This run uses the IHP SG13G2 PDK with a modified .lib file. The gates' delay, capacitance and power values were changed, so the results differ from those of the original IHP SG13G2. The other PDK files (.lef, .gds, wire RC) are unchanged.

[src/rtl/ni_local_port.sv]
// Network interface between a PE and a router Local port: packetises PE requests
// into flits for injection, buffers ejected flits for the PE, and keeps statistics.
module ni_local_port #(
  parameter int DATASIZE = 40,
  parameter int TX_DEPTH = 4,
  parameter int RX_DEPTH = 4
) (
  input  logic                clk,
  input  logic                rst_n,
  input  logic [3:0]          ID,
  input  logic                tx_valid,
  output logic                tx_ready,
  input  logic [3:0]          tx_dst,
  input  logic [21:0]         tx_payload,
  input  logic [1:0]          tx_type,
  output logic [DATASIZE-1:0] L_data_in,
  output logic                L_valid_in,
  input  logic                full,
  input  logic [DATASIZE-1:0] L_data_out,
  input  logic                L_valid_out,
  output logic                L_full_in,
  output logic                rx_valid,
  input  logic                rx_ready,
  output logic [3:0]          rx_src,
  output logic [21:0]         rx_payload,
  output logic [1:0]          rx_type,
  output logic [7:0]          rx_latency,
  output logic [15:0]         tx_count,
  output logic [15:0]         rx_count,
  output logic                misroute
);
  localparam int TX_PW = $clog2(TX_DEPTH);
  localparam int RX_PW = $clog2(RX_DEPTH);
  localparam int RX_W  = 36;  // {src, payload, type, latency}

  typedef enum logic [1:0] {FC_EMPTY, FC_PARTIAL, FC_FULL} fc_state_e;

  function automatic fc_state_e fc_next(fc_state_e st, logic up, logic down, int cnt, int depth);
    fc_state_e nx;
    nx = st;
    if (up && !down)      nx = (cnt + 1 == depth) ? FC_FULL : FC_PARTIAL;
    else if (down && !up) nx = (cnt == 1) ? FC_EMPTY : FC_PARTIAL;
    return nx;
  endfunction

  logic [7:0]          ts_q, ts_d;
  logic [DATASIZE-1:0] tx_mem_q [TX_DEPTH];
  logic [TX_PW-1:0]    tx_wr_q, tx_wr_d, tx_rd_q, tx_rd_d;
  logic [TX_PW:0]      tx_cnt_q, tx_cnt_d;
  fc_state_e           tx_st_q, tx_st_d;
  logic [RX_W-1:0]     rx_mem_q [RX_DEPTH];
  logic [RX_PW-1:0]    rx_wr_q, rx_wr_d, rx_rd_q, rx_rd_d;
  logic [RX_PW:0]      rx_cnt_q, rx_cnt_d;
  fc_state_e           rx_st_q, rx_st_d;
  logic [15:0]         tx_count_q, tx_count_d, rx_count_q, rx_count_d;
  logic                misroute_q, misroute_d;
  logic                tx_push, tx_pop, rx_acc, rx_pop;
  logic [DATASIZE-1:0] tx_wdata;
  logic [RX_W-1:0]     rx_wdata, rx_head;

  assign tx_ready   = (tx_st_q != FC_FULL);
  assign L_valid_in = (tx_st_q != FC_EMPTY);
  assign L_data_in  = L_valid_in ? tx_mem_q[tx_rd_q] : '0;
  assign L_full_in  = (rx_st_q == FC_FULL);
  assign rx_valid   = (rx_st_q != FC_EMPTY);
  assign rx_head    = rx_valid ? rx_mem_q[rx_rd_q] : '0;
  assign {rx_src, rx_payload, rx_type, rx_latency} = rx_head;
  assign tx_count   = tx_count_q;
  assign rx_count   = rx_count_q;
  assign misroute   = misroute_q;

  always_comb begin
    tx_push    = tx_valid && tx_ready;
    tx_pop     = L_valid_in && !full;
    rx_acc     = L_valid_out && !L_full_in;
    rx_pop     = rx_valid && rx_ready;
    tx_wdata   = {ID, tx_dst, ts_q, tx_payload, tx_type};
    // Latency is taken modulo 256 so a timestamp wrap in flight still reads correctly.
    rx_wdata   = {L_data_out[39:36], L_data_out[23:2], L_data_out[1:0], ts_q - L_data_out[31:24]};
    ts_d       = ts_q + 8'd1;
    tx_wr_d    = tx_push ? tx_wr_q + TX_PW'(1) : tx_wr_q;
    tx_rd_d    = tx_pop  ? tx_rd_q + TX_PW'(1) : tx_rd_q;
    rx_wr_d    = rx_acc  ? rx_wr_q + RX_PW'(1) : rx_wr_q;
    rx_rd_d    = rx_pop  ? rx_rd_q + RX_PW'(1) : rx_rd_q;
    tx_cnt_d   = tx_cnt_q;
    rx_cnt_d   = rx_cnt_q;
    if (tx_push && !tx_pop) tx_cnt_d = tx_cnt_q + (TX_PW+1)'(1);
    if (tx_pop && !tx_push) tx_cnt_d = tx_cnt_q - (TX_PW+1)'(1);
    if (rx_acc && !rx_pop)  rx_cnt_d = rx_cnt_q + (RX_PW+1)'(1);
    if (rx_pop && !rx_acc)  rx_cnt_d = rx_cnt_q - (RX_PW+1)'(1);
    tx_st_d    = fc_next(tx_st_q, tx_push, tx_pop, int'(tx_cnt_q), TX_DEPTH);
    rx_st_d    = fc_next(rx_st_q, rx_acc, rx_pop, int'(rx_cnt_q), RX_DEPTH);
    tx_count_d = tx_pop ? tx_count_q + 16'd1 : tx_count_q;
    rx_count_d = rx_acc ? rx_count_q + 16'd1 : rx_count_q;
    misroute_d = misroute_q | (rx_acc && (L_data_out[35:32] != ID));
  end

  always_ff @(posedge clk) begin
    if (rst_n) begin
      ts_q       <= '0;
      tx_wr_q    <= '0;
      tx_rd_q    <= '0;
      tx_cnt_q   <= '0;
      tx_st_q    <= FC_EMPTY;
      rx_wr_q    <= '0;
      rx_rd_q    <= '0;
      rx_cnt_q   <= '0;
      rx_st_q    <= FC_EMPTY;
      tx_count_q <= '0;
      rx_count_q <= '0;
      misroute_q <= 1'b0;
    end else begin
      ts_q       <= ts_d;
      tx_wr_q    <= tx_wr_d;
      tx_rd_q    <= tx_rd_d;
      tx_cnt_q   <= tx_cnt_d;
      tx_st_q    <= tx_st_d;
      rx_wr_q    <= rx_wr_d;
      rx_rd_q    <= rx_rd_d;
      rx_cnt_q   <= rx_cnt_d;
      rx_st_q    <= rx_st_d;
      tx_count_q <= tx_count_d;
      rx_count_q <= rx_count_d;
      misroute_q <= misroute_d;
    end
  end

  // Storage is not cleared; reset empties the FIFOs through the pointers and counts.
  always_ff @(posedge clk) begin
    if (!rst_n && tx_push) tx_mem_q[tx_wr_q] <= tx_wdata;
    if (!rst_n && rx_acc)  rx_mem_q[rx_wr_q] <= rx_wdata;
  end
endmodule

[config.mk]
export PLATFORM = ihp-sg13g2
export DESIGN_NAME = ni_local_port
export DESIGN_NICKNAME = d
export VERILOG_FILES = /design/src/rtl/ni_local_port.sv
export SDC_FILE = /design/constraint.sdc
export NUM_CORES = 1
export LEC_CHECK = 0
export ABC_AREA = 1
export BUFFER_PORTS_ARGS = -buffer_cell sg13g2_buf_2
export CAP_MARGIN = 20
export CELL_PAD_IN_SITES_DETAIL_PLACEMENT = 0
export CELL_PAD_IN_SITES_GLOBAL_PLACEMENT = 2
export CORE_MARGIN = 20
export CORE_UTILIZATION = 35
export CTS_CLUSTER_DIAMETER = 150
export DETAILED_ROUTE_END_ITERATION = 8
export LIB_FILES = /design/modified/sg13g2_stdcell_typ_1p20V_25C.lib
export PLACE_DENSITY_LB_ADDON = 0.3
export SETUP_SLACK_MARGIN = 0.3
export SYNTH_ARGS = -nofsm -noshare
export SYNTH_HDL_FRONTEND = slang
export SYNTH_SLANG_ARGS = --single-unit
[constraint.sdc]
create_clock -name clk -period 1.3 [get_ports clk]
set_clock_uncertainty 0.05 [all_clocks]
set_input_delay 0.065 -clock clk [delete_from_list [all_inputs] [get_ports clk]]
set_output_delay 0.065 -clock clk [all_outputs]
set_load 0.1 [all_outputs]
[ihp-sg13g2_excerpts/config.mk]
# From ihp-sg13g2/config.mk (excerpt)
# The design's config.mk overrides what is set with ?=.
export DONT_USE_CELLS += \
sg13g2_lgcp_1 \
sg13g2_sighold \
sg13g2_slgcp_1 \
sg13g2_dfrbp_2
export MIN_ROUTING_LAYER    ?= Metal2
export MAX_ROUTING_LAYER    ?= Metal5
[ihp-sg13g2_excerpts/tech.lef]
# From ihp-sg13g2/lef/sg13g2_tech.lef (excerpt)
LAYER Metal2
  TYPE ROUTING ;
  DIRECTION VERTICAL ;
  PITCH 0.48 ;
  WIDTH 0.20 ;
END Metal2
LAYER Metal3
  TYPE ROUTING ;
  DIRECTION HORIZONTAL ;
  PITCH 0.42 ;
  WIDTH 0.20 ;
END Metal3
LAYER Metal4
  TYPE ROUTING ;
  DIRECTION VERTICAL ;
  PITCH 0.48 ;
  WIDTH 0.20 ;
END Metal4
LAYER Metal5
  TYPE ROUTING ;
  DIRECTION HORIZONTAL ;
  PITCH 0.42 ;
  WIDTH 0.20 ;
END Metal5
# From ihp-sg13g2/lef/sg13g2_stdcell.lef (excerpt)
SITE CoreSite
  CLASS CORE ;
  SIZE 0.48 BY 3.78 ;
END CoreSite
[ihp-sg13g2_excerpts/setRC.tcl]
# From ihp-sg13g2/setRC.tcl (excerpt)
# Resistance in kohm and capacitance in pF, per um of wire. Final timing uses extracted values instead.
set_layer_rc -layer Metal2 -resistance 2.53519E-03 -capacitance 1.69121E-04
set_layer_rc -layer Metal3 -resistance 1.54329E-03 -capacitance 1.82832E-04
set_layer_rc -layer Metal4 -resistance 6.31424E-04 -capacitance 1.66454E-04
set_layer_rc -layer Metal5 -resistance 6.84051E-04 -capacitance 8.57431E-05
set_wire_rc -signal -resistance 2.07259E-03 -capacitance 1.73072E-04
set_wire_rc -clock -resistance 2.48603E-03 -capacitance 1.44812E-04
[ihp-sg13g2_excerpts/modified/cells.lib]
/* modified .lib: these are not the original PDK's values */
/* Excerpt of the modified library that the flow read. It holds, for a selection of cell families,
   the type with the most instances after synthesis of run 1. It also covers part of the worst setup
   path after synthesis of run 1. Some of that path's arcs have their delay table, with only the
   index points near the path's slews and loads. The other tables are samples, cut to their first
   index points. Other cells, attributes and tables are omitted. */
/* /design/modified/sg13g2_stdcell_typ_1p20V_25C.lib (modified) */
library (sg13g2_stdcell_typ_1p20V_25C) {
  delay_model : table_lookup;
  capacitive_load_unit (1,pf);
  leakage_power_unit : "1pW";
  time_unit : "1ns";
  voltage_unit : "1V";
  nom_voltage : 1.2;
  power_lut_template (POWER_7x7ds1) {
    variable_1 : input_transition_time;
    variable_2 : total_output_net_capacitance;
  }
  lu_table_template (TIMING_DELAY_7x7ds1) {
    variable_1 : input_net_transition;
    variable_2 : total_output_net_capacitance;
  }
  power_lut_template (passive_POWER_7x1ds1) {
    variable_1 : input_transition_time;
  }
  cell (sg13g2_a21oi_1) {
    area : 9.072;
    cell_leakage_power : 74.41;
    pin (Y) {
      direction : "output";
      function : "!((A1*A2)+B1)";
      timing () {
        related_pin : "A1";
        timing_sense : negative_unate;
        timing_type : combinational;
        cell_fall (TIMING_DELAY_7x7ds1) {
          index_1 ("0.0966, 0.174, 0.3294");
          index_2 ("0.001, 0.0234");
          values ( \
            "0.0411796, 0.105772", \
            "0.0521198, 0.127942", \
            "0.067275, 0.163051" \
          );
        }
      }
      internal_power () {
        related_pin : "B1";
        rise_power (POWER_7x7ds1) {
          index_1 ("0.0186, 0.0966, 0.174");
          index_2 ("0.001, 0.0234, 0.039");
          values ( \
            "0.00216068, 0.00259179, 0.00255202", \
            "0.00210341, 0.00235201, 0.00239829", \
            "0.00225179, 0.00227825, 0.00233558" \
          );
        }
      }
    }
    pin (A1) {
      direction : "input";
      capacitance : 0.00319476;
    }
    pin (A2) {
      direction : "input";
      capacitance : 0.00323246;
    }
    pin (B1) {
      direction : "input";
      capacitance : 0.00305099;
    }
  }
  cell (sg13g2_and2_1) {
    area : 9.072;
    cell_leakage_power : 127.977;
    pin (X) {
      direction : "output";
      function : "(A*B)";
      timing () {
        related_pin : "A";
        timing_sense : positive_unate;
        timing_type : combinational;
        cell_rise (TIMING_DELAY_7x7ds1) {
          index_1 ("0.0186, 0.0966, 0.174");
          index_2 ("0.001, 0.0234, 0.039");
          values ( \
            "0.0735902, 0.149941, 0.198451", \
            "0.109321, 0.186752, 0.235178", \
            "0.132768, 0.211116, 0.259793" \
          );
        }
      }
    }
    pin (A) {
      direction : "input";
      capacitance : 0.00246628;
    }
    pin (B) {
      direction : "input";
      capacitance : 0.00246004;
    }
  }
  cell (sg13g2_buf_1) {
    area : 7.2576;
    cell_leakage_power : 108.111;
    pin (X) {
      direction : "output";
      function : "A";
      timing () {
        related_pin : "A";
        timing_sense : positive_unate;
        timing_type : combinational;
        cell_rise (TIMING_DELAY_7x7ds1) {
          index_1 ("0.0186, 0.0966");
          index_2 ("0.001, 0.0234, 0.039");
          values ( \
            "0.0417488, 0.0968646, 0.133468", \
            "0.0696984, 0.125352, 0.162015" \
          );
        }
      }
    }
    pin (A) {
      direction : "input";
      capacitance : 0.00224076;
    }
  }
  cell (sg13g2_dfrbpq_1) {
    area : 48.9888;
    cell_leakage_power : 515.621;
    pin (Q) {
      direction : "output";
      function : "IQ";
      timing () {
        related_pin : "CLK";
        timing_sense : non_unate;
        timing_type : rising_edge;
        cell_rise (TIMING_DELAY_7x7ds1) {
          index_1 ("0.0186, 0.0966");
          index_2 ("0.108, 0.18");
          values ( \
            "0.387841, 0.557142", \
            "0.420127, 0.589535" \
          );
        }
      }
    }
    pin (CLK) {
      direction : "input";
      capacitance : 0.00282507;
      internal_power () {
        rise_power (passive_POWER_7x1ds1) {
          index_1 ("0.0186, 0.0966, 0.174");
          values ( \
            "0.00740136, 0.00714254, 0.00716022" \
          );
        }
      }
    }
    pin (D) {
      direction : "input";
      capacitance : 0.00144801;
    }
    pin (RESET_B) {
      direction : "input";
      capacitance : 0.00518839;
    }
    ff (IQ,IQN) {
      clear : "RESET_B'";
      clocked_on : "CLK";
      next_state : "D";
    }
  }
  cell (sg13g2_inv_1) {
    area : 5.4432;
    cell_leakage_power : 74.9738;
    pin (Y) {
      direction : "output";
      function : "!(A)";
      timing () {
        related_pin : "A";
        timing_sense : negative_unate;
        timing_type : combinational;
        cell_rise (TIMING_DELAY_7x7ds1) {
          index_1 ("0.0186, 0.0966");
          index_2 ("0.001, 0.0234");
          values ( \
            "0.0178913, 0.0738603", \
            "0.0346551, 0.11082" \
          );
        }
      }
    }
    pin (A) {
      direction : "input";
      capacitance : 0.00367034;
    }
  }
  cell (sg13g2_nand2_2) {
    area : 10.8864;
    cell_leakage_power : 187.896;
    pin (Y) {
      direction : "output";
      function : "!(A*B)";
      timing () {
        related_pin : "A";
        timing_sense : negative_unate;
        timing_type : combinational;
        cell_fall (TIMING_DELAY_7x7ds1) {
          index_1 ("0.0186, 0.0966, 0.174, 0.3294");
          index_2 ("0.001, 0.0468");
          values ( \
            "0.0285918, 0.132342", \
            "0.0501241, 0.174982", \
            "0.0622732, 0.212018", \
            "0.0786256, 0.27029" \
          );
        }
      }
    }
    pin (A) {
      direction : "input";
      capacitance : 0.00715727;
    }
    pin (B) {
      direction : "input";
      capacitance : 0.00731281;
    }
  }
  cell (sg13g2_nor2_1) {
    area : 7.2576;
    cell_leakage_power : 68.8265;
    pin (Y) {
      direction : "output";
      function : "!(A+B)";
      internal_power () {
        related_pin : "B";
        rise_power (POWER_7x7ds1) {
          index_1 ("0.0186, 0.0966");
          index_2 ("0.001, 0.0234");
          values ( \
            "0.00206115, 0.00244667", \
            "0.00198418, 0.00221294" \
          );
        }
      }
    }
    pin (A) {
      direction : "input";
      capacitance : 0.00297987;
    }
    pin (B) {
      direction : "input";
      capacitance : 0.00286068;
    }
  }
  cell (sg13g2_nor3_2) {
    area : 16.3296;
    pin (Y) {
      direction : "output";
      function : "!(A+B+C)";
      timing () {
        related_pin : "B";
        timing_sense : negative_unate;
        timing_type : combinational;
        cell_rise (TIMING_DELAY_7x7ds1) {
          index_1 ("0.0186, 0.0966");
          index_2 ("0.001, 0.0468");
          values ( \
            "0.0407594, 0.169719", \
            "0.0562235, 0.188047" \
          );
        }
      }
    }
    pin (A) {
      direction : "input";
      capacitance : 0.0056445;
    }
    pin (B) {
      direction : "input";
      capacitance : 0.00563676;
    }
    pin (C) {
      direction : "input";
      capacitance : 0.00546041;
    }
  }
  cell (sg13g2_o21ai_1) {
    area : 9.072;
    cell_leakage_power : 94.98;
    pin (Y) {
      direction : "output";
      function : "!((A1+A2)*B1)";
      timing () {
        related_pin : "A1";
        timing_sense : negative_unate;
        timing_type : combinational;
        cell_rise (TIMING_DELAY_7x7ds1) {
          index_1 ("0.0186, 0.0966");
          index_2 ("0.001, 0.0234");
          values ( \
            "0.0675099, 0.225863", \
            "0.0963018, 0.258592" \
          );
        }
      }
    }
    pin (A1) {
      direction : "input";
      capacitance : 0.00354013;
    }
    pin (A2) {
      direction : "input";
      capacitance : 0.00350763;
    }
    pin (B1) {
      direction : "input";
      capacitance : 0.00337011;
    }
  }
  cell (sg13g2_tiehi) {
    area : 7.2576;
    cell_leakage_power : 33.6783;
    pin (L_HI) {
      direction : "output";
      function : "1";
    }
  }
  cell (sg13g2_xnor2_1) {
    area : 14.5152;
    cell_leakage_power : 237.616;
    pin (Y) {
      direction : "output";
      function : "!(A^B)";
      timing () {
        related_pin : "A";
        timing_sense : non_unate;
        timing_type : combinational;
        cell_rise (TIMING_DELAY_7x7ds1) {
          index_1 ("0.0186, 0.0966");
          index_2 ("0.001, 0.0234");
          values ( \
            "0.0478686, 0.164045", \
            "0.0721053, 0.192353" \
          );
        }
      }
    }
    pin (A) {
      direction : "input";
      capacitance : 0.00635262;
    }
    pin (B) {
      direction : "input";
      capacitance : 0.00574979;
    }
  }
}
# results with the modified .lib
; ---- Use of the excerpt's cells after synthesis of run 1
[synth_cells_by_type]
columns = cell, n, total_area_um2
row1 = nor2_1, 868, 6299.6
row2 = dfrbpq_1, 367, 17978.9
row3 = a21oi_1, 317, 2875.8
row4 = inv_1, 147, 800.2
row5 = buf_1, 115, 834.6
row6 = xnor2_1, 10, 145.2
row7 = nor3_2, 8, 130.6
row8 = nand2_2, 8, 87.1
row9 = and2_1, 2, 18.1
row10 = o21ai_1, 1, 9.1
row11 = tiehi, 1, 7.3
row12 = other types (14), 285, 2803.1
row13 = total, 2129, 31989.6

; ---- Cell delays on the worst setup path before layout of run 1
; OpenSTA, ideal clock, no wires.
[synth_launch]
kind = register to register
launch_clock_arrival_ns = 0.0000
[synth_arcs]
columns = cell, pins, edge_in_out, input_transition_ns, fanout, load_pF, cell_delay_ns
row1 = dfrbpq_1, CLK to Q, rise to rise, 0.0000, 4, 0.1090, 0.3824
row2 = nand2_1, A to Y, rise to fall, 0.3792, 3, 0.0113, 0.1764
row3 = nor3_2, C to Y, fall to rise, 0.1387, 1, 0.0073, 0.0679
row4 = nand2_2, A to Y, rise to fall, 0.0624, 3, 0.0117, 0.0677
row5 = nor3_2, C to Y, fall to rise, 0.0554, 4, 0.0206, 0.0926
row6 = nand2_2, A to Y, rise to fall, 0.1045, 3, 0.0116, 0.0809
row7 = nor4_2, D to Y, fall to rise, 0.0933, 3, 0.0131, 0.1004
row8 = nand2_2, A to Y, rise to fall, 0.1106, 2, 0.0088, 0.0745
row9 = nor4_2, D to Y, fall to rise, 0.0847, 3, 0.0117, 0.0934
row10 = a21oi_1, A1 to Y, rise to fall, 0.1032, 1, 0.0056, 0.0557
row11 = nor3_2, B to Y, fall to rise, 0.0588, 1, 0.0014, 0.0500
[synth_capture]
arrival_time_ns = 1.2417
required_ns = 1.1484
path_slack_ns = -0.0933

# results with the modified .lib
==> results of run 1 <==
-- area by class of cell --
cell class              count  area (sq um)  share of cell area (%)
tie cells                 367          2660                    5.48
multi-input cells        1471         14300                    29.3
repair buffers            623         10200                    21.0
flip-flops and latches    367         18000                    37.0
clock buffers              58          2590                    5.34
inverters                 152           884                    1.82
-- what timing repair did --
item / in CTS / in global routing
resized for setup: 511 / 270
hold buffers: 64 / 0
setup buffers: 58 / 67
pin swaps: 162 / 107
endpoints found under the hold margin: 245 / 0
endpoints found under the setup margin: 359 / 384
-- layer usage --
metal	vias up	routed length [um]	GRT usage, %
Metal3	95	30200	12.5
Metal1	8594	-	-
Metal4	2	491	0.0145
Metal5	-	21	0
Metal2	6898	39400	18.7
-- flip-flops by register name (all words and copies together), names as in the netlist, 3 cells and up, named ones only --
name,count
tx_cnt_q,3
ts_q,8
rx_cnt_q,3
rx_count,16
rx_mem_q,144
tx_count,16
tx_mem_q,160
-- cell families after synthesis --
logic type | Yosys count | share of synthesized area, %
and+or+nand+nor | 1130 | 27.7
AOI/OAI and AO/OA | 322 | 9.17
other | 1 | 0.0227
DFF | 367 | 56.2
xor gates and xnor gates | 19 | 0.862
buffers and inverters | 290 | 6.03
-- power groups by stage --
stage	Sequential, mW	Clock, mW	Combinational [mW]
final	14.6	11.0	10.8
after global routing	14.8	11.6	11.7
after CTS	14.5	11.2	10.4
after global placement	14.4	0	8.58
after detailed placement	14.5	0	8.70
after floorplan	14.2	0	5.73
-- worst max-delay path: cells and delay by family (launching register included) --
family,cells,cell delay [ps]
DFF,1,160
buffers and inverters,3,200
and+or+nand+nor,8,630
-- stage by stage --
| step | hold slack (ps) | cells | utilization, % | instance area [sq um] |
|---|---|---|---|---|
| after floorplan | 117 | 2495 | - | 35000 |
| after global placement | 170 | 2791 | 43.0 | 38800 |
| after detailed placement | 171 | 2791 | 43.0 | 38800 |
| after CTS | -10.6 | 2971 | 51.4 | 46300 |
| after global routing | 14.1 | 3038 | 53.9 | 48600 |
| final | 40.8 | 3038 | 53.9 | 48600 |
-- worst max path at each step --
stage,start,endpoint
global route,tx_count[0],tx_count[13]
CTS,tx_count[0],tx_count[15]
detailed placement,rx_st_q[0],rx_count[13]
floorplan,rx_count[0],rx_count[15]
global placement,rx_st_q[0],rx_count[14]
finish,rx_count[1],rx_count[13]
-- cell usage in the layout, fill, tap and decap left out, types with 10 or more instances in the layout --
master and n:
a21oi_1 307, a21oi_2 11, buf_1 154, buf_16 102, buf_2 158, buf_4 24, buf_8 179, dfrbpq_1 352
dfrbpq_2 15, dlygate4sd3_1 64, inv_1 129, inv_2 19, nand2_2 11, nor2_1 607, nor2_2 263, nor3_1 55
nor3_2 166, nor4_2 11, tiehi 367, xnor2_1 10
==> flow_metrics.tcl, run 1 <==
set metrics [dict create \
    finalNetCount 3115 \
    rr_startpoint "rx_count[1]" \
    drt_wl_total_mm 70.1 \
    wire_per_inst_um 23.1 \
    p_comb_share_pct 29.8 \
    antenna_found_initial 0 \
    worst_pin_slew_ps 220 \
    clockBufferDepth 3 \
    path_clk_slew_ps 20 \
    post-route-drc-count 0 \
    pre_cts_ws_ps 127 \
    grt_max_degree 9 \
    cpMaxStageDelayCell "dfrbpq_2" \
    end_kind "flop" \
    gp_congestion 0.521 \
    hold_violations 0 \
    h-tree-depth 3 \
    antenna_left 0 \
    yosysSeqAreaShare_pct 56.2 \
    drv_slew 0 \
    r2r_setup_slack_ps 160 \
    clockRootBuffer "buf_16" \
    dp_hpwl_mm 51.6 \
    hold_start "full" \
    synth.distinct_cells 25 \
    p_int_mw 25.7 \
    hold_depth 6 \
    io_pins 191 \
    power.switching_mw 10.7 \
    die_x_um 342 \
    viasPerCell 5.13 \
    hp-class "in2reg" \
    synthFlopType "dfrbpq_1" \
    clock_sinks 367 \
    rsz0062_at_grt "yes" \
    row_count 79 \
    num_vias 15589 \
    crit_type "reg2reg" \
    maxSlewHeadroom_pct 91.2 \
    drt_pass1_iterations 5 \
    synth_area_leaders "dfrbpq_1 56%, nor2_1 20%, a21oi_1 9.0%" \
    p_leak_nw 2010 \
    path_cells "inv_2 > nor3_2 > nand2_2 > nor4_2 > buf_2 > nand2_2 > nor4_2 > nand2_2 > nor4_2 > buf_1 > nor3_2" \
    grt_pass1_wl_mm 108 \
    startpoint_type "flop" \
    fp.dieArea_sq_um 117000 \
    p_seq_share_pct 40.0 \
    hold_end "tx_count[6]" \
    period_share_pct 87.7 \
    synth_top_area_share_pct 56.2 \
    yosys_warnings 1 \
    setup_ws_ps 160 \
    cts_tree "done" \
    max-vdd-ir-drop_mv 13.0 \
    ys_top_cells_by_count "868 x nor2_1, 367 x dfrbpq_1, 317 x a21oi_1" \
    cts_made_buffers 55 \
    synthesis.instances 2129 \
    p_per_area_nw_per_um2 748 \
    yosys_register_bits 367 \
    design.core.area_sq_um 90200 \
    overflow 0 \
    syn_avg_cell_area_sq_um 15.0 \
    clkPwrFrac_pct 30.2 \
    drive_gt1_share_pct 31.7 \
    crit_arrival_ps 1220 \
    fanout_violations 0 \
    worstPathMaxFanout 3 \
    clock.fmax_mhz 877 \
    r2r-end "rx_count[13]" \
    netlist_area_sq_um 32000 \
    initial_core_util_pct 35.5 \
    nWellTaps 0 \
    max_stage_delay_ps 160 \
    die_y_um 342 \
    setup_viol 0 \
    rr_worst_depth 11 \
    fill_cells 4995 \
    cp.required_ps 1380 \
    antennaDiodeCount 0 \
    clk_latency_ps 230 \
    synth.most_common_cell "nor2_1" \
    cap_viol_max_count 0 \
    grt_pass1_vias 16346 \
    sw_frac_of_total_pct 29.3 \
    drt-initial-drc-count 455 \
    post-route-min-period_ps 1140 \
    synth.largest_area_cell "dfrbpq_1" \
    status "complete, no violations" \
    tns_ps 0 \
    area_growth_pct 51.9 \
    io_buffers 190 \
    total_power_mw 36.4 \
    track_usage_pct 7.64 \
]
No activity file was read; power rests on OpenSTA's default activity.
==> run 2, diff against run 1 <==
Settings changed: BUFFER_PORTS_ARGS -buffer_cell sg13g2_buf_2 to unset, DONT_BUFFER_PORTS set to 1.
# results with the modified .lib
==> run 2 against run 1 <==
Compared with the run above: the run now ends with hold timing, fanout limit unresolved; wire length decreased by 0.22%; final cell count decreased by 2.7%; non-clock buffer count decreased by 81; critical path depth unchanged; via count decreased by 1.5%; fmax decreased by 3.4%; largest power group unchanged.
==> flow_metrics.tcl, run 2 (synthesized netlist as in run 1, its figures left out) <==
set metrics [dict create \
    antenna_found_initial 0 \
    cp.required_ps 1380 \
    drive_gt1_share_pct 33.5 \
    reg.largest.list "tx_mem_q x160, rx_mem_q x144" \
    startpoint_type "flop" \
    crit_type "reg2reg" \
    grt_pass1_vias 15906 \
    hold_depth 2 \
    drt-initial-drc-count 386 \
    fp.dieArea_sq_um 117000 \
    layout_common_cells "513 x nor2_1, 367 x tiehi, 357 x nor2_2, 350 x dfrbpq_1, 274 x a21oi_1" \
    tns_ps 0 \
    initial_core_util_pct 35.5 \
    p_per_area_nw_per_um2 746 \
    r2r_setup_slack_ps 120 \
    end_kind "flop" \
    gp_congestion 0.519 \
    dp_hpwl_mm 49.5 \
    row_count 79 \
    viasPerCell 5.19 \
    p_leak_nw 2020 \
    wire_per_inst_um 23.7 \
    clockBufferDepth 3 \
    drt_wl_total_mm 70.0 \
    hold_violations 38 \
    antenna_left 0 \
    die_x_um 342 \
    clock.fmax_mhz 848 \
    h-tree-depth 3 \
    fill_cells 4833 \
    clockRootBuffer "buf_16" \
    post-route-min-period_ps 1180 \
    nWellTaps 0 \
    drt_pass1_iterations 5 \
    regMostFlops "tx_mem_q" \
    post-route-drc-count 0 \
    clock_sinks 367 \
    track_usage_pct 7.43 \
    register_area_sq_um 18000 \
    setup_viol 0 \
    multiInputGateArea_sq_um 14700 \
    layout_commonest_cell "nor2_1" \
    die_y_um 342 \
    cts_tree "done" \
    io_pins 191 \
    worstPathMaxFanout 4 \
    violations "hold timing, fanout limit" \
    overflow 0 \
    grt_pass1_wl_mm 105 \
    io_buffers 0 \
    max-vdd-ir-drop_mv 11.8 \
    num_vias 15356 \
    hp-class "in2reg" \
    worst_pin_slew_ps 405 \
    period_share_pct 90.7 \
    cap_viol_max_count 0 \
    cts_made_buffers 55 \
    crit_arrival_ps 1260 \
    finalNetCount 3034 \
    path_clk_slew_ps 20 \
    rsz0062_at_grt "yes" \
    area_growth_pct 54.6 \
    maxSlewHeadroom_pct 83.9 \
    fin_hold_ws_ps -96.0 \
    fanout_violations 3 \
    status "finished, violations left" \
    grt_max_degree 64 \
    rr_worst_depth 11 \
    antennaDiodeCount 0 \
    design.core.area_sq_um 90200 \
    largest_reg_flops 160 \
    clk_latency_ps 230 \
    drv_slew 0 \
]
==> run 2: power breakdown <==
part	switching, mW	internal (mW)
Combinational	6.06	5.25
Sequential	1.35	13.3
Clock	3.37	7.55
==> run 2: critical path, cell delays in order (launching register included) <==
cell and delay, ps:
dfrbpq_2 160, nand2_2 70, nor3_2 60, nand2_2 80
nor3_2 80, buf_8 70, nand2_2 70, nor4_2 120
nand2_2 90, nor4_2 120, buf_1 90, nor3_2 20
==> run 2: layer usage <==
layer	wire length (um)	track usage, %	vias to the layer above
Metal5	0	0	-
Metal3	29700	12.0	140
Metal2	39400	18.2	6780
Metal1	-	-	8436
Metal4	846	0.0653	0
==> run 2: final timing paths <==
kind,end,start
setup / recovery,tx_count[13],tx_count[1]
hold / removal,rx_st_q[1],rst_n
setup reg to reg,tx_count[13],tx_count[1]
hold reg to reg,tx_cnt_q[2],tx_cnt_q[2]
==> run 2: through the flow <==
stage          area, sq um  util [%]  cells  power (mW)  setup WS [ps]
3_5_place_dp         37800      42.0   2673        23.0           89.7
5_1_grt              49500      54.9   2957        38.6           29.9
6_report             49500      54.9   2957        36.9            120
4_1_cts              46000      51.0   2865        36.1            120
3_3_place_gp         37800      42.0   2673        22.9            125
2_1_floorplan        35000         -   2495        19.9           74.3
==> run 2: timing repair <==
| action | CTS | global route |
|---|---|---|
| resized for setup | 558 | 391 |
| setup endpoints to repair | 362 | 400 |
| endpoints found under the hold margin | 315 | 56 |
| hold buffers | 74 | 7 |
| setup buffers | 60 | 85 |
| pin swaps | 191 | 122 |
==> run 2: cell type report <==
| cell class | instances | share of cell area, % |
|---|---|---|
| flip-flops and latches | 367 | 36.4 |
| inverters | 152 | 1.84 |
| tie cells | 367 | 5.38 |
| clock buffers | 58 | 5.24 |
| multi-input cells | 1471 | 29.8 |
| repair buffers | 542 | 21.3 |
==> run 3, diff against run 2 <==
Settings changed: CAP_MARGIN 20 to 10, CORE_UTILIZATION 35 to 41, PLACE_DENSITY_LB_ADDON 0.3 to 0.1.
# results with the modified .lib
==> run 3 against run 2 <==
Compared with the run above: the run still ends with hold timing, fanout limit unresolved; critical path type unchanged; critical path depth is 1 higher; first-iteration DRC count is 32% higher; design area is 5.6% lower; count of clock-buffer cells in the layout stayed put; non-clock buffer count is 31 lower; sequential share of layout area is 2.1 points higher; combinational power is 8% lower; wire length is 5.0% lower; fmax is 1.7% lower; via count is 2.0% lower; hold slack better by 87 ps.
==> flow_metrics.tcl, run 3 (synthesized netlist as in run 1, its figures left out) <==
set metrics [dict create \
    reg.largest.list "tx_mem_q x160, rx_mem_q x144" \
    p_per_area_nw_per_um2 769 \
    drt_wl_total_mm 66.5 \
    grt_max_degree 64 \
    rsz0062_at_grt "yes" \
    regMostFlops "tx_mem_q" \
    worst_pin_slew_ps 390 \
    final_cells 2926 \
    end_kind "flop" \
    multiInputGateArea_sq_um 14100 \
    crit_arrival_ps 1280 \
    fill_cells 4035 \
    post-route-min-period_ps 1200 \
    design.core.area_sq_um 77000 \
    area_growth_pct 46.0 \
    nWellTaps 0 \
    fin_hold_ws_ps -9.16 \
    clock_sinks 367 \
    setup_viol 0 \
    fanout_violations 1 \
    finalNetCount 3003 \
    initial_core_util_pct 41.6 \
    dp_hpwl_mm 48.3 \
    wire_per_inst_um 22.7 \
    viasPerCell 5.14 \
    cts_tree "done" \
    die_y_um 319 \
    gp_congestion 0.522 \
    startpoint_type "flop" \
    hold_violations 19 \
    hp-class "in2reg" \
    worstPathMaxFanout 3 \
    maxSlewHeadroom_pct 84.4 \
    status "finished, violations left" \
    antenna_left 0 \
    layout_commonest_cell "nor2_1" \
    register_area_sq_um 18000 \
    grt_pass1_vias 15689 \
    num_vias 15046 \
    p_leak_nw 1560 \
    cap_viol_max_count 0 \
    clockBufferDepth 3 \
    drt_pass1_iterations 4 \
    startpoint "tx_count[0]" \
    drv_slew 0 \
    antennaDiodeCount 0 \
    max-vdd-ir-drop_mv 11.0 \
    dp_cells 2681 \
    h-tree-depth 3 \
    post-route-drc-count 0 \
    path_clk_slew_ps 20 \
    clk_latency_ps 230 \
    overflow 0 \
    grt_pass1_wl_mm 104 \
    fp.dieArea_sq_um 102000 \
    clockRootBuffer "buf_16" \
    hold_start "rst_n" \
    tns_ps 0 \
    layout_common_cells "608 x nor2_1, 367 x tiehi, 350 x dfrbpq_1, 312 x a21oi_1, 262 x nor2_2" \
    cp.required_ps 1380 \
    crit_type "reg2reg" \
    rr_startpoint "tx_count[0]" \
    clock.fmax_mhz 833 \
    antenna_found_initial 0 \
    cts_made_buffers 55 \
    row_count 73 \
    track_usage_pct 8.37 \
    io_buffers 0 \
    io_pins 191 \
    violations "hold timing, fanout limit" \
    drt-initial-drc-count 509 \
    die_x_um 319 \
    period_share_pct 92.3 \
    drive_gt1_share_pct 27.9 \
    largest_reg_flops 160 \
]
-- run 3: cell count changes in the layout (fill, tap and decap cells not counted), moves of 6 or more --
cell | previous run | this run
dlygate4sd3_1 | 79 | 73
buf_16 | 135 | 91
a21oi_1 | 274 | 312
nor3_1 | 58 | 67
nor2_1 | 513 | 608
buf_8 | 167 | 146
buf_2 | 55 | 62
buf_1 | 150 | 161
buf_4 | 14 | 36
a21oi_2 | 44 | 6
nor3_2 | 163 | 154
nor2_2 | 357 | 262
-- run 3: where the power goes --
group / total, mW / internal, mW / switching (mW)
Combinational: 10.4 / 4.63 / 5.81
Clock: 10.9 / 7.55 / 3.37
Sequential: 14.6 / 13.3 / 1.28
Total: 35.9 / 25.5 / 10.5
-- run 3: metrics by stage --
| stage | utilization, % | setup slack (ps) | area (sq um) | power (mW) | hold slack (ps) |
|---|---|---|---|---|---|
| 4_1_cts | 59.6 | 104 | 45900 | 36.0 | -188 |
| 5_1_grt | 60.7 | 16.4 | 46700 | 37.6 | -30.9 |
| 2_1_floorplan | - | 74.3 | 35000 | 19.9 | 117 |
| 3_3_place_gp | 49.4 | 87.8 | 38000 | 22.8 | 87.4 |
| 6_report | 60.7 | 100 | 46700 | 35.9 | -9.16 |
| 3_5_place_dp | 49.4 | 48.9 | 38000 | 23.0 | 84.7 |
-- run 3: cell type report --
cell class	instances	share of cell area [%]
clock buffer	58	5.55
inverter	152	1.90
multi-input combinational	1471	30.3
sequential	367	38.5
tie	367	5.70
timing repair buffer	511	18.0
-- run 3: repair_timing --
action / in CTS / in global routing
setup endpoints to repair: 344 / 397
hold endpoints to repair: 311 / 59
setup buffers: 80 / 32
pin swaps: 173 / 42
resized for setup: 542 / 103
hold buffers: 70 / 5
-- run 3: final timing paths --
path / to / slack [ps] / cells past startpoint
setup reg to reg: tx_count[15] / 100 / 12
hold reg to reg: rx_cnt_q[2] / 180 / 2
setup / recovery: tx_count[15] / 100 / 12
hold / removal: rx_st_q[0] / -9 / 3
-- run 3: routing by layer --
metal	wire [um]	share of wire, %	global-route usage, %	vias to the layer above
Metal5	0	0	0	-
Metal4	460	0.69	0.0334	0
Metal3	28300	42	13.2	90
Metal2	37800	57	21.1	6615
Metal1	-	-	-	8341
-- run 3: critical path: stages (launching register included) --
cell,delay (ps)
dfrbpq_2,160
nand2_2,60
nor3_2,50
nand2_2,60
nor3_2,90
buf_2,90
inv_2,20
nor4_2,120
inv_1,50
nor4_2,110
nand2_2,110
nor4_2,90
nor3_2,30
